File: src/rtl/block_ram_resp_fifo.sv
// Circular response FIFO used by block_ram_client. Storage is deliberately
// not reset; occupancy and pointers are. The parent guarantees that it never
// enqueues into a full FIFO or dequeues from an empty one.
module block_ram_resp_fifo #(
  parameter int DATA_WIDTH = 1,
  parameter int DEPTH      = 3,
  localparam int PW        = $clog2(DEPTH),
  localparam int CW        = $clog2(DEPTH + 1)
) (
  input  logic                  clk_i,
  input  logic                  rst_n_i,
  input  logic                  enq_i,
  input  logic [DATA_WIDTH-1:0] enq_data_i,
  input  logic                  deq_i,
  output logic [DATA_WIDTH-1:0] data_o,
  output logic [CW-1:0]         count_o
);

  logic [DATA_WIDTH-1:0] mem_q [DEPTH];
  logic [PW-1:0]         wr_ptr_q, wr_ptr_d;
  logic [PW-1:0]         rd_ptr_q, rd_ptr_d;
  logic [CW-1:0]         count_q, count_d;

  function automatic logic [PW-1:0] bump(input logic [PW-1:0] p);
    return (p == PW'(DEPTH - 1)) ? '0 : p + 1'b1;
  endfunction

  // Pointer and occupancy next-state; simultaneous enq/deq leaves count unchanged.
  always_comb begin
    wr_ptr_d = wr_ptr_q;
    rd_ptr_d = rd_ptr_q;
    count_d  = count_q + CW'(enq_i) - CW'(deq_i);
    if (enq_i) wr_ptr_d = bump(wr_ptr_q);
    if (deq_i) rd_ptr_d = bump(rd_ptr_q);
  end

  // Control registers, cleared asynchronously.
  always_ff @(posedge clk_i or negedge rst_n_i) begin
    if (!rst_n_i) begin
      wr_ptr_q <= '0;
      rd_ptr_q <= '0;
      count_q  <= '0;
    end else begin
      wr_ptr_q <= wr_ptr_d;
      rd_ptr_q <= rd_ptr_d;
      count_q  <= count_d;
    end
  end

  // Data storage, written at the write pointer; no reset needed.
  always_ff @(posedge clk_i) begin
    if (enq_i) mem_q[wr_ptr_q] <= enq_data_i;
  end

  assign data_o  = mem_q[rd_ptr_q];
  assign count_o = count_q;

endmodule

File: src/rtl/block_ram_client.sv
// Requester-side front end for a single-port block RAM with 1-cycle read
// latency and unheld data out. Every accepted read reserves a FIFO slot up
// front (credit), so RAM_DO can be captured unconditionally the cycle after
// the read issues and consumer backpressure never drops data.
module block_ram_client #(
  parameter int ADDR_WIDTH = 1,
  parameter int DATA_WIDTH = 1,
  parameter int RESP_DEPTH = 3
) (
  input  logic                  CLK,
  input  logic                  RESET_N,
  input  logic                  REQ_VALID,
  output logic                  REQ_READY,
  input  logic                  REQ_WE,
  input  logic [ADDR_WIDTH-1:0] REQ_ADDR,
  input  logic [DATA_WIDTH-1:0] REQ_DATA,
  output logic                  RESP_VALID,
  input  logic                  RESP_READY,
  output logic [DATA_WIDTH-1:0] RESP_DATA,
  output logic [ADDR_WIDTH-1:0] RAM_ADDR,
  output logic [DATA_WIDTH-1:0] RAM_DI,
  output logic                  RAM_WE,
  input  logic [DATA_WIDTH-1:0] RAM_DO
);

  localparam int CW = $clog2(RESP_DEPTH + 1);

  logic          fire;
  logic          deq;
  logic          inflight_q, inflight_d;
  logic          ready_en_q;
  logic [CW-1:0] count;
  logic [CW:0]   used;

  assign fire = REQ_VALID & REQ_READY;
  assign deq  = RESP_VALID & RESP_READY;

  assign RAM_ADDR = REQ_ADDR;
  assign RAM_DI   = REQ_DATA;
  assign RAM_WE   = fire & REQ_WE;

  assign inflight_d = fire & ~REQ_WE;

  // Slots already promised: queued responses plus the read now on RAM_DO.
  // Registers only, so no path from RESP_READY/REQ_VALID to REQ_READY.
  assign used      = {1'b0, count} + {{CW{1'b0}}, inflight_q};
  assign REQ_READY = ready_en_q & (used < (CW+1)'(RESP_DEPTH));

  assign RESP_VALID = (count != '0);

  // Read-issue tracking and the post-reset ready enable (keeps READY low in reset).
  always_ff @(posedge CLK or negedge RESET_N) begin
    if (!RESET_N) begin
      inflight_q <= 1'b0;
      ready_en_q <= 1'b0;
    end else begin
      inflight_q <= inflight_d;
      ready_en_q <= 1'b1;
    end
  end

  block_ram_resp_fifo #(
    .DATA_WIDTH(DATA_WIDTH),
    .DEPTH     (RESP_DEPTH)
  ) u_resp_fifo (
    .clk_i     (CLK),
    .rst_n_i   (RESET_N),
    .enq_i     (inflight_q),
    .enq_data_i(RAM_DO),
    .deq_i     (deq),
    .data_o    (RESP_DATA),
    .count_o   (count)
  );

endmodule

File: config.mk
export PLATFORM = ihp-sg13g2
export DESIGN_NAME = block_ram_client
export DESIGN_NICKNAME = d
export VERILOG_FILES = /design/src/rtl/block_ram_resp_fifo.sv /design/src/rtl/block_ram_client.sv
export SDC_FILE = /design/constraint.sdc
export NUM_CORES = 1
export LEC_CHECK = 0
export BUFFER_PORTS_ARGS = -buffer_cell sg13g2_buf_2
export CORE_AREA = 30 30 93 96
export CTS_CLUSTER_SIZE = 4
export DETAILED_ROUTE_END_ITERATION = 7
export DIE_AREA = 0 0 123 126
export GPL_TIMING_DRIVEN = 0
export SETUP_SLACK_MARGIN = 0.1
export SLEW_MARGIN = 20
export SYNTH_ARGS = -nofsm -noshare
export SYNTH_HDL_FRONTEND = slang
export SYNTH_SLANG_ARGS = --single-unit
File: constraint.sdc
create_clock -name CLK -period 2.15 [get_ports CLK]
set_clock_uncertainty 0.2 [all_clocks]
set_input_delay 0.1075 -clock CLK [delete_from_list [all_inputs] [get_ports CLK]]
set_output_delay 0.1075 -clock CLK [all_outputs]
set_load 0.05 [all_outputs]
==> impl_metrics.json, run 1 <==
{
  "cts_inserted_buffers": 3,
  "fin_crit_ps": 1422,
  "comb_power_share_pct": 23.0,
  "clockPowerShare_pct": 12.3,
  "worst-path-buf-inv": 3,
  "clkTransAtPathRegs_ps": 70,
  "htree_num_levels": 1,
  "syn_area_um2": 954.4,
  "drv_fanout": 0,
  "nWellTaps": 0,
  "critical_path.startpoint": "inflight_q",
  "cts_resized": 0,
  "die_area_um2": 15500,
  "proportion_of_layout_cells_with_a_drive_suffix_above_1_pct": 21.05,
  "crit_path_max_incr_delay_ps": 370,
  "internal_power_mw": 0.4524,
  "clock.fmax_ghz": 0.7032,
  "hold_class": "register to register",
  "crit_path_max_fo": 8,
  "post-synth-top-area-cell": "dfrbpq_1",
  "critical-path-slowest-cell": "dlygate4sd3_1",
  "crit_path_cell_trace": "buf_8, buf_1, o21ai_1, nand3_1, nor2_1, dlygate4sd3_1",
  "utilization_pct": 29.86,
  "pwrdens_nw_per_um2": 502.7,
  "synth.top_cell.area_share_pct": 56.46,
  "cap_violations": 0,
  "finalHoldViolations": 0,
  "finalWeightedCongestion": 0.4630,
  "chipWidth_um": 123,
  "place.port_buffers": 11,
  "synth.avg_cell_area_um2": 18.35,
  "detailroute.via_count": 404,
  "drc": 0,
  "fillCellCount": 277,
  "antenna_violating_nets_post_route": 0,
  "placementRows": 17,
  "post_cts_setup_buffers": 0,
  "globalRoute.totalOverflow": 0,
  "design.final.nets": 85,
  "worstSkewPairLatency_ps": 170,
  "clock_path_buffers": 2,
  "synthTopCellsByCount": "dfrbpq_1, o21ai_1, mux2_1, nand2b_1",
  "ff2ff_path_depth": 6,
  "drtPass1Iterations": 4,
  "routed_via_density": 5.316,
  "num_antenna_cells": 0,
  "yosys_most_used_dff": "dfrbpq_1",
  "worst_ir_drop_vdd_v": 0.001997,
  "synth.yosys.seq_area_share_pct": 56.46,
  "clock-sinks": 11,
  "setup_total_negative_slack_ps": 0,
  "worst_setup_path_start_kind": "register",
  "clock_tree_from_tritoncts": "done",
  "core-area_um2": 4010,
  "relSlewSlack_pct": 92.86,
  "power.share.sequential_pct": 64.7,
  "r2r-start": "inflight_q",
  "first_global_vias": 389,
  "globalRouteTotalUtil_pct": 1.540,
  "wire_per_inst_um": 22.45,
  "slew_at_the_pin_with_the_worst_max_slew_slack_ps": 179.1,
  "maxSlewViolCount": 0,
  "synth.ff_latch_count": 11,
  "critPathRequiredTime_ps": 2000,
  "clock-root-buffer": "buf_2",
  "grt_antenna_before_repair": 0,
  "io_pins": 14,
  "drtIter0Drc": 10,
  "synth.most_common_cell": "dfrbpq_1",
  "fraction_of_the_cycle_the_final_worst_path_needs_pct": 66.14,
  "grt_max_degree": 9,
  "power.static_leakage_nw": 180.3,
  "post_synth_inst_count": 52,
  "grt_setup_unrepaired": "no",
  "die_y_um": 126,
  "overall_routed_net_length_um": 1706,
  "synthTopCellsByArea": "dfrbpq_1, mux2_1, o21ai_1, nand2b_1, a21oi_1",
  "area.growth.synth_to_final_pct": 25.47,
  "worstSetupEndpoint": "inflight_q",
  "outcome": "completed",
  "path_delay_family": "buffers and inverters",
  "critical_path_depth_in_cells": 6,
  "grt_pass1_wl_um": 2534,
  "cp_data_arrival_time_ps": 1270,
  "endpoint_kind": "register",
  "critical_setup_path_class": "register to register",
  "setup_violations": 0,
  "holdBufCountCts": 5,
  "regToRegSetupSlack_ps": 730,
  "timing.rr.end": "inflight_q",
  "initial_utilization_pct": 23.80,
  "power.switching_fraction_pct": 24.82,
  "reported_net_switching_power_mw": 0.1494,
  "ys_warn_count": 1,
  "ys_types": 20
}
==> per-layer routing <==
metal | vias up | routed length (um) | GRT usage (%)
Metal5 | - | 0 | 0
Metal4 | 0 | 35 | 0
Metal3 | 8 | 476 | 1.576
Metal2 | 169 | 1194 | 5.049
Metal1 | 227 | - | -
==> cell families (layout without fill, tap and decap cells) <==
kind of cell,Yosys count,after routing,synth area share [%]
other cells,1,4,0.7605
buf+inv,6,27,5.703
mux,4,4,7.605
xor+xnor,1,1,1.521
compound gates,10,10,9.886
flops,11,11,56.46
simple gates,19,19,18.06
==> flip-flops by register name, indices dropped and copies added, names as in the netlist <==
| signal | count |
|---|---|
| ready_en_q | 1 |
| u_resp_fifo.count_o | 2 |
| u_resp_fifo.mem_q | 3 |
| u_resp_fifo.wr_ptr_q | 2 |
| inflight_q | 1 |
| u_resp_fifo.rd_ptr_q | 2 |
==> power by group through the flow <==
stage	clock network, mW	logic (mW)	registers (mW)
after floorplan	0	0.103	0.386
after CTS	0.0761	0.141	0.390
final	0.0738	0.139	0.389
after global placement	0	0.131	0.394
after detailed placement	0	0.135	0.396
after global routing	0.0831	0.151	0.395
==> cell type report <==
| cell class | instances | area [um^2] | area share (%) |
|---|---|---|---|
| inverters | 3 | 16.33 | 1.364 |
| multi-input cells | 34 | 353.8 | 29.55 |
| repair buffers | 17 | 188.7 | 15.76 |
| tie cells | 4 | 29.03 | 2.424 |
| clock inverters | 1 | 5.443 | 0.4545 |
| clock buffers | 3 | 27.22 | 2.273 |
| plain buffers | 3 | 38.10 | 3.182 |
| flip-flops and latches | 11 | 538.9 | 45.00 |
==> cell usage in the layout (no fill, tap or decap) <==
master	synthesis	routed
a21o_1	1	1
a21oi_1	3	3
and2_1	1	1
and4_2	1	1
buf_1	2	3
buf_2	0	14
buf_8	1	1
dfrbpq_1	11	11
dlygate4sd3_1	0	5
inv_1	3	4
mux2_1	4	4
nand2_1	3	3
nand2b_1	4	4
nand3_1	2	2
nand3b_1	1	1
nor2_1	3	3
nor2b_1	1	1
nor3_1	2	2
o21ai_1	6	6
or2_1	1	1
tiehi	1	4
xnor2_1	1	1
==> worst min-delay path by stage <==
stage,start,endpoint,slack [ps],cells past startpoint
2_1_floorplan,REQ_WE,inflight_q,-40,1
3_3_place_gp,REQ_WE,inflight_q,40,2
3_5_place_dp,REQ_WE,inflight_q,30,2
4_1_cts,u_resp_fifo.mem_q[1],u_resp_fifo.mem_q[1],130,1
5_1_grt,u_resp_fifo.mem_q[0],u_resp_fifo.mem_q[0],150,1
6_report,u_resp_fifo.mem_q[0],u_resp_fifo.mem_q[0],130,1
==> metrics by stage <==
step / area [um^2] / setup slack, ps / hold slack (ps) / power [mW] / instances
2_1_floorplan: 976.1 / 1043 / -36.65 / 0.4892 / 55
3_3_place_gp: 1076 / 1134 / 35.79 / 0.5247 / 66
3_5_place_dp: 1083 / 970.2 / 34.51 / 0.5311 / 67
4_1_cts: 1198 / 743.6 / 131.6 / 0.6073 / 76
5_1_grt: 1198 / 616.8 / 145.9 / 0.6294 / 76
6_report: 1198 / 727.9 / 130.6 / 0.6019 / 76
==> worst register-to-register path, delay by kind of cell (launching register included) <==
family,cells,stage delay (ps)
and+or+nand+nor,2,200
AOI/OAI and AO/OA,1,140
DFF,1,200
buffers and inverters,3,570
(Power assumes the default switching activity.)
==> run 2, diff against run 1 <==
==> constraint.sdc (replaced) <==
create_clock -name CLK -period 1.2 [get_ports CLK]
set_clock_uncertainty 0.2 [all_clocks]
set_input_delay 0.06 -clock CLK [delete_from_list [all_inputs] [get_ports CLK]]
set_output_delay 0.06 -clock CLK [all_outputs]
set_load 0.05 [all_outputs]
==> run 2 against run 1 <==
  * Total power grew 82%
  * Highest routed layer unchanged
  * Via count grew 4.2%
  * First-iteration DRC count is the same
  * Wire length grew 18%
  * Critical path type is now register to output port
  * Global-route usage grew 0.27 points
  * The run now ends with negative setup slack unresolved
==> impl_metrics.json, run 2 (same netlist as run 1, synthesis figures left out) <==
{
  "hold_class": "input pin to register",
  "regToRegSetupSlack_ps": -60,
  "outcome": "finished, violations left",
  "routed_via_density": 5.072,
  "crit_path_max_fo": 2,
  "largest_reg_flops": 3,
  "num_antenna_cells": 0,
  "grt_pass1_wl_um": 2973,
  "cts_inserted_buffers": 3,
  "antenna_violating_nets_post_route": 0,
  "first_global_vias": 430,
  "initial_utilization_pct": 23.80,
  "comb_power_share_pct": 24.1,
  "drc": 0,
  "drtIter0Drc": 10,
  "place.port_buffers": 11,
  "slew_at_the_pin_with_the_worst_max_slew_slack_ps": 180.0,
  "globalRouteTotalUtil_pct": 1.810,
  "grt_setup_unrepaired": "yes",
  "drtPass1Iterations": 4,
  "holdCritStartpoint": "REQ_VALID",
  "worst_setup_path_start_kind": "register",
  "placementRows": 17,
  "clock_path_buffers": 2,
  "area.growth.synth_to_final_pct": 37.45,
  "endpoint_kind": "output port",
  "relSlewSlack_pct": 92.82,
  "io_pins": 14,
  "finalHoldViolations": 0,
  "nWellTaps": 0,
  "proportion_of_layout_cells_with_a_drive_suffix_above_1_pct": 22.89,
  "pwrdens_nw_per_um2": 836.8,
  "fin_total_pwr_mw": 1.098,
  "failing_checks": "negative setup slack",
  "globalRoute.totalOverflow": 0,
  "fin_crit_ps": 1284,
  "clockPowerShare_pct": 12.3,
  "critical_setup_path_class": "register to output port",
  "wire_per_inst_um": 24.28,
  "design.final.nets": 92,
  "critPathRequiredTime_ps": 940,
  "setup_total_negative_slack_ps": -147.2,
  "ff2ff_path_depth": 8,
  "max_flop_register": "u_resp_fifo.mem_q",
  "drv_fanout": 0,
  "hold_slack_ps": 93.11,
  "timing.rr.end": "inflight_q",
  "grt_antenna_before_repair": 0,
  "setup_violations": 3,
  "power.switching_fraction_pct": 25.19,
  "core-area_um2": 4010,
  "detailroute.via_count": 421,
  "worstSkewPairLatency_ps": 170,
  "layout.cells.most_common_list": "buf_2, buf_1, dfrbpq_1, o21ai_1",
  "cp_data_arrival_time_ps": 1020,
  "finalWeightedCongestion": 0.4630,
  "clock-sinks": 11,
  "worst_ir_drop_vdd_v": 0.004040,
  "overall_routed_net_length_um": 2015,
  "worst_setup_slack_post_dpl_ps": 67.71,
  "clkTransAtPathRegs_ps": 70,
  "die_y_um": 126,
  "final_common_cell": "buf_2",
  "internal_power_mw": 0.8210,
  "chipWidth_um": 123,
  "min_to": "inflight_q",
  "clock-root-buffer": "buf_2",
  "grt_max_degree": 9,
  "fraction_of_the_cycle_the_final_worst_path_needs_pct": 107.0,
  "reported_net_switching_power_mw": 0.2766,
  "die_area_um2": 15500,
  "r2r-start": "inflight_q",
  "finalWorstSetupSlack_ps": -84.18,
  "cap_violations": 0,
  "whs_path_cells": 6,
  "final_cell_area_um2": 1312,
  "total_cell_area_at_the_placement_stage_um2": 1083,
  "power.static_leakage_nw": 177.1,
  "power.share.sequential_pct": 63.7,
  "htree_num_levels": 1,
  "maxSlewViolCount": 0,
  "clock_tree_from_tritoncts": "done",
  "clock.fmax_ghz": 0.7787
}
-- run 2: cell types whose count changed in the layout (fill, tap and decap cells not counted), sizes merged --
cell         change
buf              +8
dlygate4sd3      -1
-- run 2: worst max-delay path by stage --
stage	slack, ps	from	to	cells past startpoint
2_1_floorplan	140	inflight_q	RAM_WE	4
3_3_place_gp	230	inflight_q	RAM_WE	5
3_5_place_dp	70	inflight_q	RAM_WE	6
4_1_cts	-10	inflight_q	RAM_WE	6
5_1_grt	-170	inflight_q	RAM_WE	6
6_report	-80	inflight_q	RAM_WE	6
-- run 2: layout make-up --
| type | count | area [um^2] |
|---|---|---|
| buffer | 3 | 38.10 |
| clock buffer | 3 | 27.22 |
| clock inverter | 1 | 5.443 |
| fill | 264 | 2698 |
| inverter | 3 | 16.33 |
| multi-input combinational | 34 | 357.4 |
| sequential | 11 | 540.7 |
| tie | 4 | 29.03 |
| timing repair buffer | 24 | 297.6 |
-- run 2: critical path, stage by stage, from the launching register on --
cell	delay, ps
dfrbpq_2	210
buf_8	80
buf_16	70
o21ai_1	130
nand3_1	170
nor2_2	90
buf_8	110
-- run 2: stage by stage --
step,std cells,util [%]
finish,83,32.71
global route,83,32.71
CTS,81,32.31
detailed placement,67,27.01
global placement,66,26.83
floorplan,55,-
-- run 2: what timing repair did --
| action | CTS | global route |
|---|---|---|
| resized for setup | 9 | 1 |
| pin swaps | 4 | 5 |
| endpoints found under the setup margin | 3 | 7 |
| hold buffers | 4 | 0 |
| setup buffers | 6 | 2 |
| endpoints found under the hold margin | 15 | 0 |
-- run 2: metal layers --
metal   track usage, %  wire, um
Metal3           1.643       493
Metal2           6.215      1489
Metal4               0        31
Metal5               0         0
-- run 2: power groups by stage --
stage / registers, mW / clock network [mW] / logic [mW]
3_5_place_dp: 0.710 / 0 / 0.242
2_1_floorplan: 0.692 / 0 / 0.184
6_report: 0.699 / 0.135 / 0.264
4_1_cts: 0.699 / 0.136 / 0.264
3_3_place_gp: 0.705 / 0 / 0.235
5_1_grt: 0.709 / 0.149 / 0.287
==> run 3, diff against run 2 <==
--- a/config.mk
+++ b/config.mk
@@ -7,6 +7,7 @@
 export LEC_CHECK = 0
 export BUFFER_PORTS_ARGS = -buffer_cell sg13g2_buf_2
 export CORE_AREA = 30 30 93 96
+export CTS_BUF_LIST = sg13g2_buf_8 sg13g2_buf_16
 export CTS_CLUSTER_SIZE = 4
 export DETAILED_ROUTE_END_ITERATION = 7
 export DIE_AREA = 0 0 123 126
==> run 3 against run 2 <==
  * The run still ends with negative setup slack unresolved
  * Total power up 14%
  * Sequential power up 0.9%
  * First-iteration DRC count up 20%
  * Sequential cell count unchanged
  * Worst hold slack better by 8.0 ps
==> impl_metrics.json, run 3 (same netlist as run 1, synthesis figures left out) <==
{
  "outcome": "finished, violations left",
  "failing_checks": "negative setup slack",
  "grt_setup_unrepaired": "yes",
  "drc": 0,
  "utilization_pct": 33.80,
  "globalRoute.totalOverflow": 0,
  "wire_per_inst_um": 25.12,
  "proportion_of_layout_cells_with_a_drive_suffix_above_1_pct": 22.89,
  "clkTransAtPathRegs_ps": 30,
  "area.growth.synth_to_final_pct": 42.02,
  "clock.fmax_ghz": 0.8045,
  "largest_reg_flops": 3,
  "critPathRequiredTime_ps": 1010,
  "die_area_um2": 15500,
  "pwrdens_nw_per_um2": 924.2,
  "clock_tree_from_tritoncts": "done",
  "regToRegSetupSlack_ps": -40,
  "endpoint_kind": "register",
  "power.static_leakage_nw": 176.2,
  "io_pins": 14,
  "final_cell_count_no_fill": 83,
  "fillCellCount": 261,
  "finalWeightedCongestion": 0.4630,
  "drtIter0Drc": 12,
  "drv_fanout": 0,
  "globalRouteTotalUtil_pct": 1.817,
  "nWellTaps": 0,
  "die_y_um": 126,
  "finalWorstSetupSlack_ps": -43.00,
  "layout.cells.most_common_list": "buf_1, dfrbpq_1, buf_2, o21ai_1, buf_8",
  "worstSkewPairLatency_ps": 130,
  "crit_path_max_fo": 2,
  "grt_max_degree": 9,
  "cts_inserted_buffers": 3,
  "setup_violations": 2,
  "relSlewSlack_pct": 92.72,
  "grt_antenna_before_repair": 0,
  "placementRows": 17,
  "first_global_vias": 425,
  "overall_routed_net_length_um": 2085,
  "fin_crit_ps": 1243,
  "chipWidth_um": 123,
  "num_antenna_cells": 0,
  "grt_pass1_wl_um": 3024,
  "clock_path_buffers": 2,
  "maxSlewViolCount": 0,
  "design.final.nets": 92,
  "finalHoldViolations": 0,
  "cp_data_arrival_time_ps": 1050,
  "placed_cells": 67,
  "htree_num_levels": 1,
  "antenna_violating_nets_post_route": 0,
  "max_flop_register": "u_resp_fifo.mem_q",
  "slew_at_the_pin_with_the_worst_max_slew_slack_ps": 182.6,
  "setup_total_negative_slack_ps": -66.48,
  "drtPass1Iterations": 4,
  "critical_setup_path_class": "register to register",
  "clock-sinks": 11,
  "cap_violations": 0,
  "place.port_buffers": 11,
  "core-area_um2": 4010,
  "routed_via_density": 5.337,
  "worst_setup_path_start_kind": "register",
  "worst_ir_drop_vdd_v": 0.007208,
  "clock-root-buffer": "buf_8",
  "hold_class": "input pin to output port",
  "initial_utilization_pct": 23.80,
  "fraction_of_the_cycle_the_final_worst_path_needs_pct": 103.6,
  "detailroute.via_count": 443
}
-- run 3: final cells by class --
class / instances / area (um^2) / area share [%]
Clock buffer: 3 / 70.76 / 5.221
Multi-Input combinational cell: 34 / 357.4 / 26.37
Timing Repair Buffer: 24 / 297.6 / 21.95
Clock inverter: 1 / 5.443 / 0.4016
Tie cell: 4 / 29.03 / 2.142
Sequential cell: 11 / 540.7 / 39.89
Inverter: 3 / 16.33 / 1.205
Buffer: 3 / 38.10 / 2.811
-- run 3: repair_timing --
action	CTS	global route
hold buffers	4	0
pin swaps	3	4
resized for setup	9	1
setup buffers	6	2
hold endpoints to repair	13	0
endpoints found under the setup margin	2	7
-- run 3: worst max-delay path: stages (launching register included) --
cell and delay, ps:
dfrbpq_2 190, buf_8 80, buf_16 70, o21ai_1 130
nand3_1 170, buf_1 110, buf_1 70, buf_1 60
nor2_1 40
-- run 3: per-stage QoR --
| stage | hold slack (ps) | setup slack [ps] | total power [mW] | area [um^2] |
|---|---|---|---|---|
| floorplan | -84.15 | 140.7 | 0.8765 | 976.1 |
| global placement | -11.71 | 231.5 | 0.9400 | 1076 |
| detailed placement | -12.99 | 67.71 | 0.9516 | 1083 |
| CTS | 82.10 | 50.15 | 1.258 | 1339 |
| global route | 108.6 | -132.4 | 1.303 | 1355 |
| finish | 101.1 | -43.00 | 1.253 | 1355 |
-- run 3: path summary, 6_finish.rpt --
| check | from | end | cells past startpoint |
|---|---|---|---|
| worst max-delay path | inflight_q | inflight_q | 8 |
| worst min-delay path | REQ_DATA | RAM_DI | 2 |
| worst max register to register | inflight_q | inflight_q | 8 |
| worst min register to register | u_resp_fifo.mem_q[1] | u_resp_fifo.mem_q[1] | 1 |
| max in group asynchronous | RESET_N | u_resp_fifo.rd_ptr_q[1] | 2 |
| min in group asynchronous | RESET_N | inflight_q | 2 |
-- run 3: metal layers --
| metal | vias up | track usage, % | wire length [um] |
|---|---|---|---|
| Metal2 | 192 | 6.244 | 1520 |
| Metal1 | 241 | - | - |
| Metal5 | - | 0 | 0 |
| Metal4 | 0 | 0 | 39 |
| Metal3 | 10 | 1.643 | 525 |
-- run 3: power breakdown --
| part | switching, mW | total [mW] | internal, mW |
|---|---|---|---|
| Sequential | 0.0568 | 0.705 | 0.648 |
| Clock | 0.0956 | 0.282 | 0.187 |
| Combinational | 0.139 | 0.265 | 0.126 |
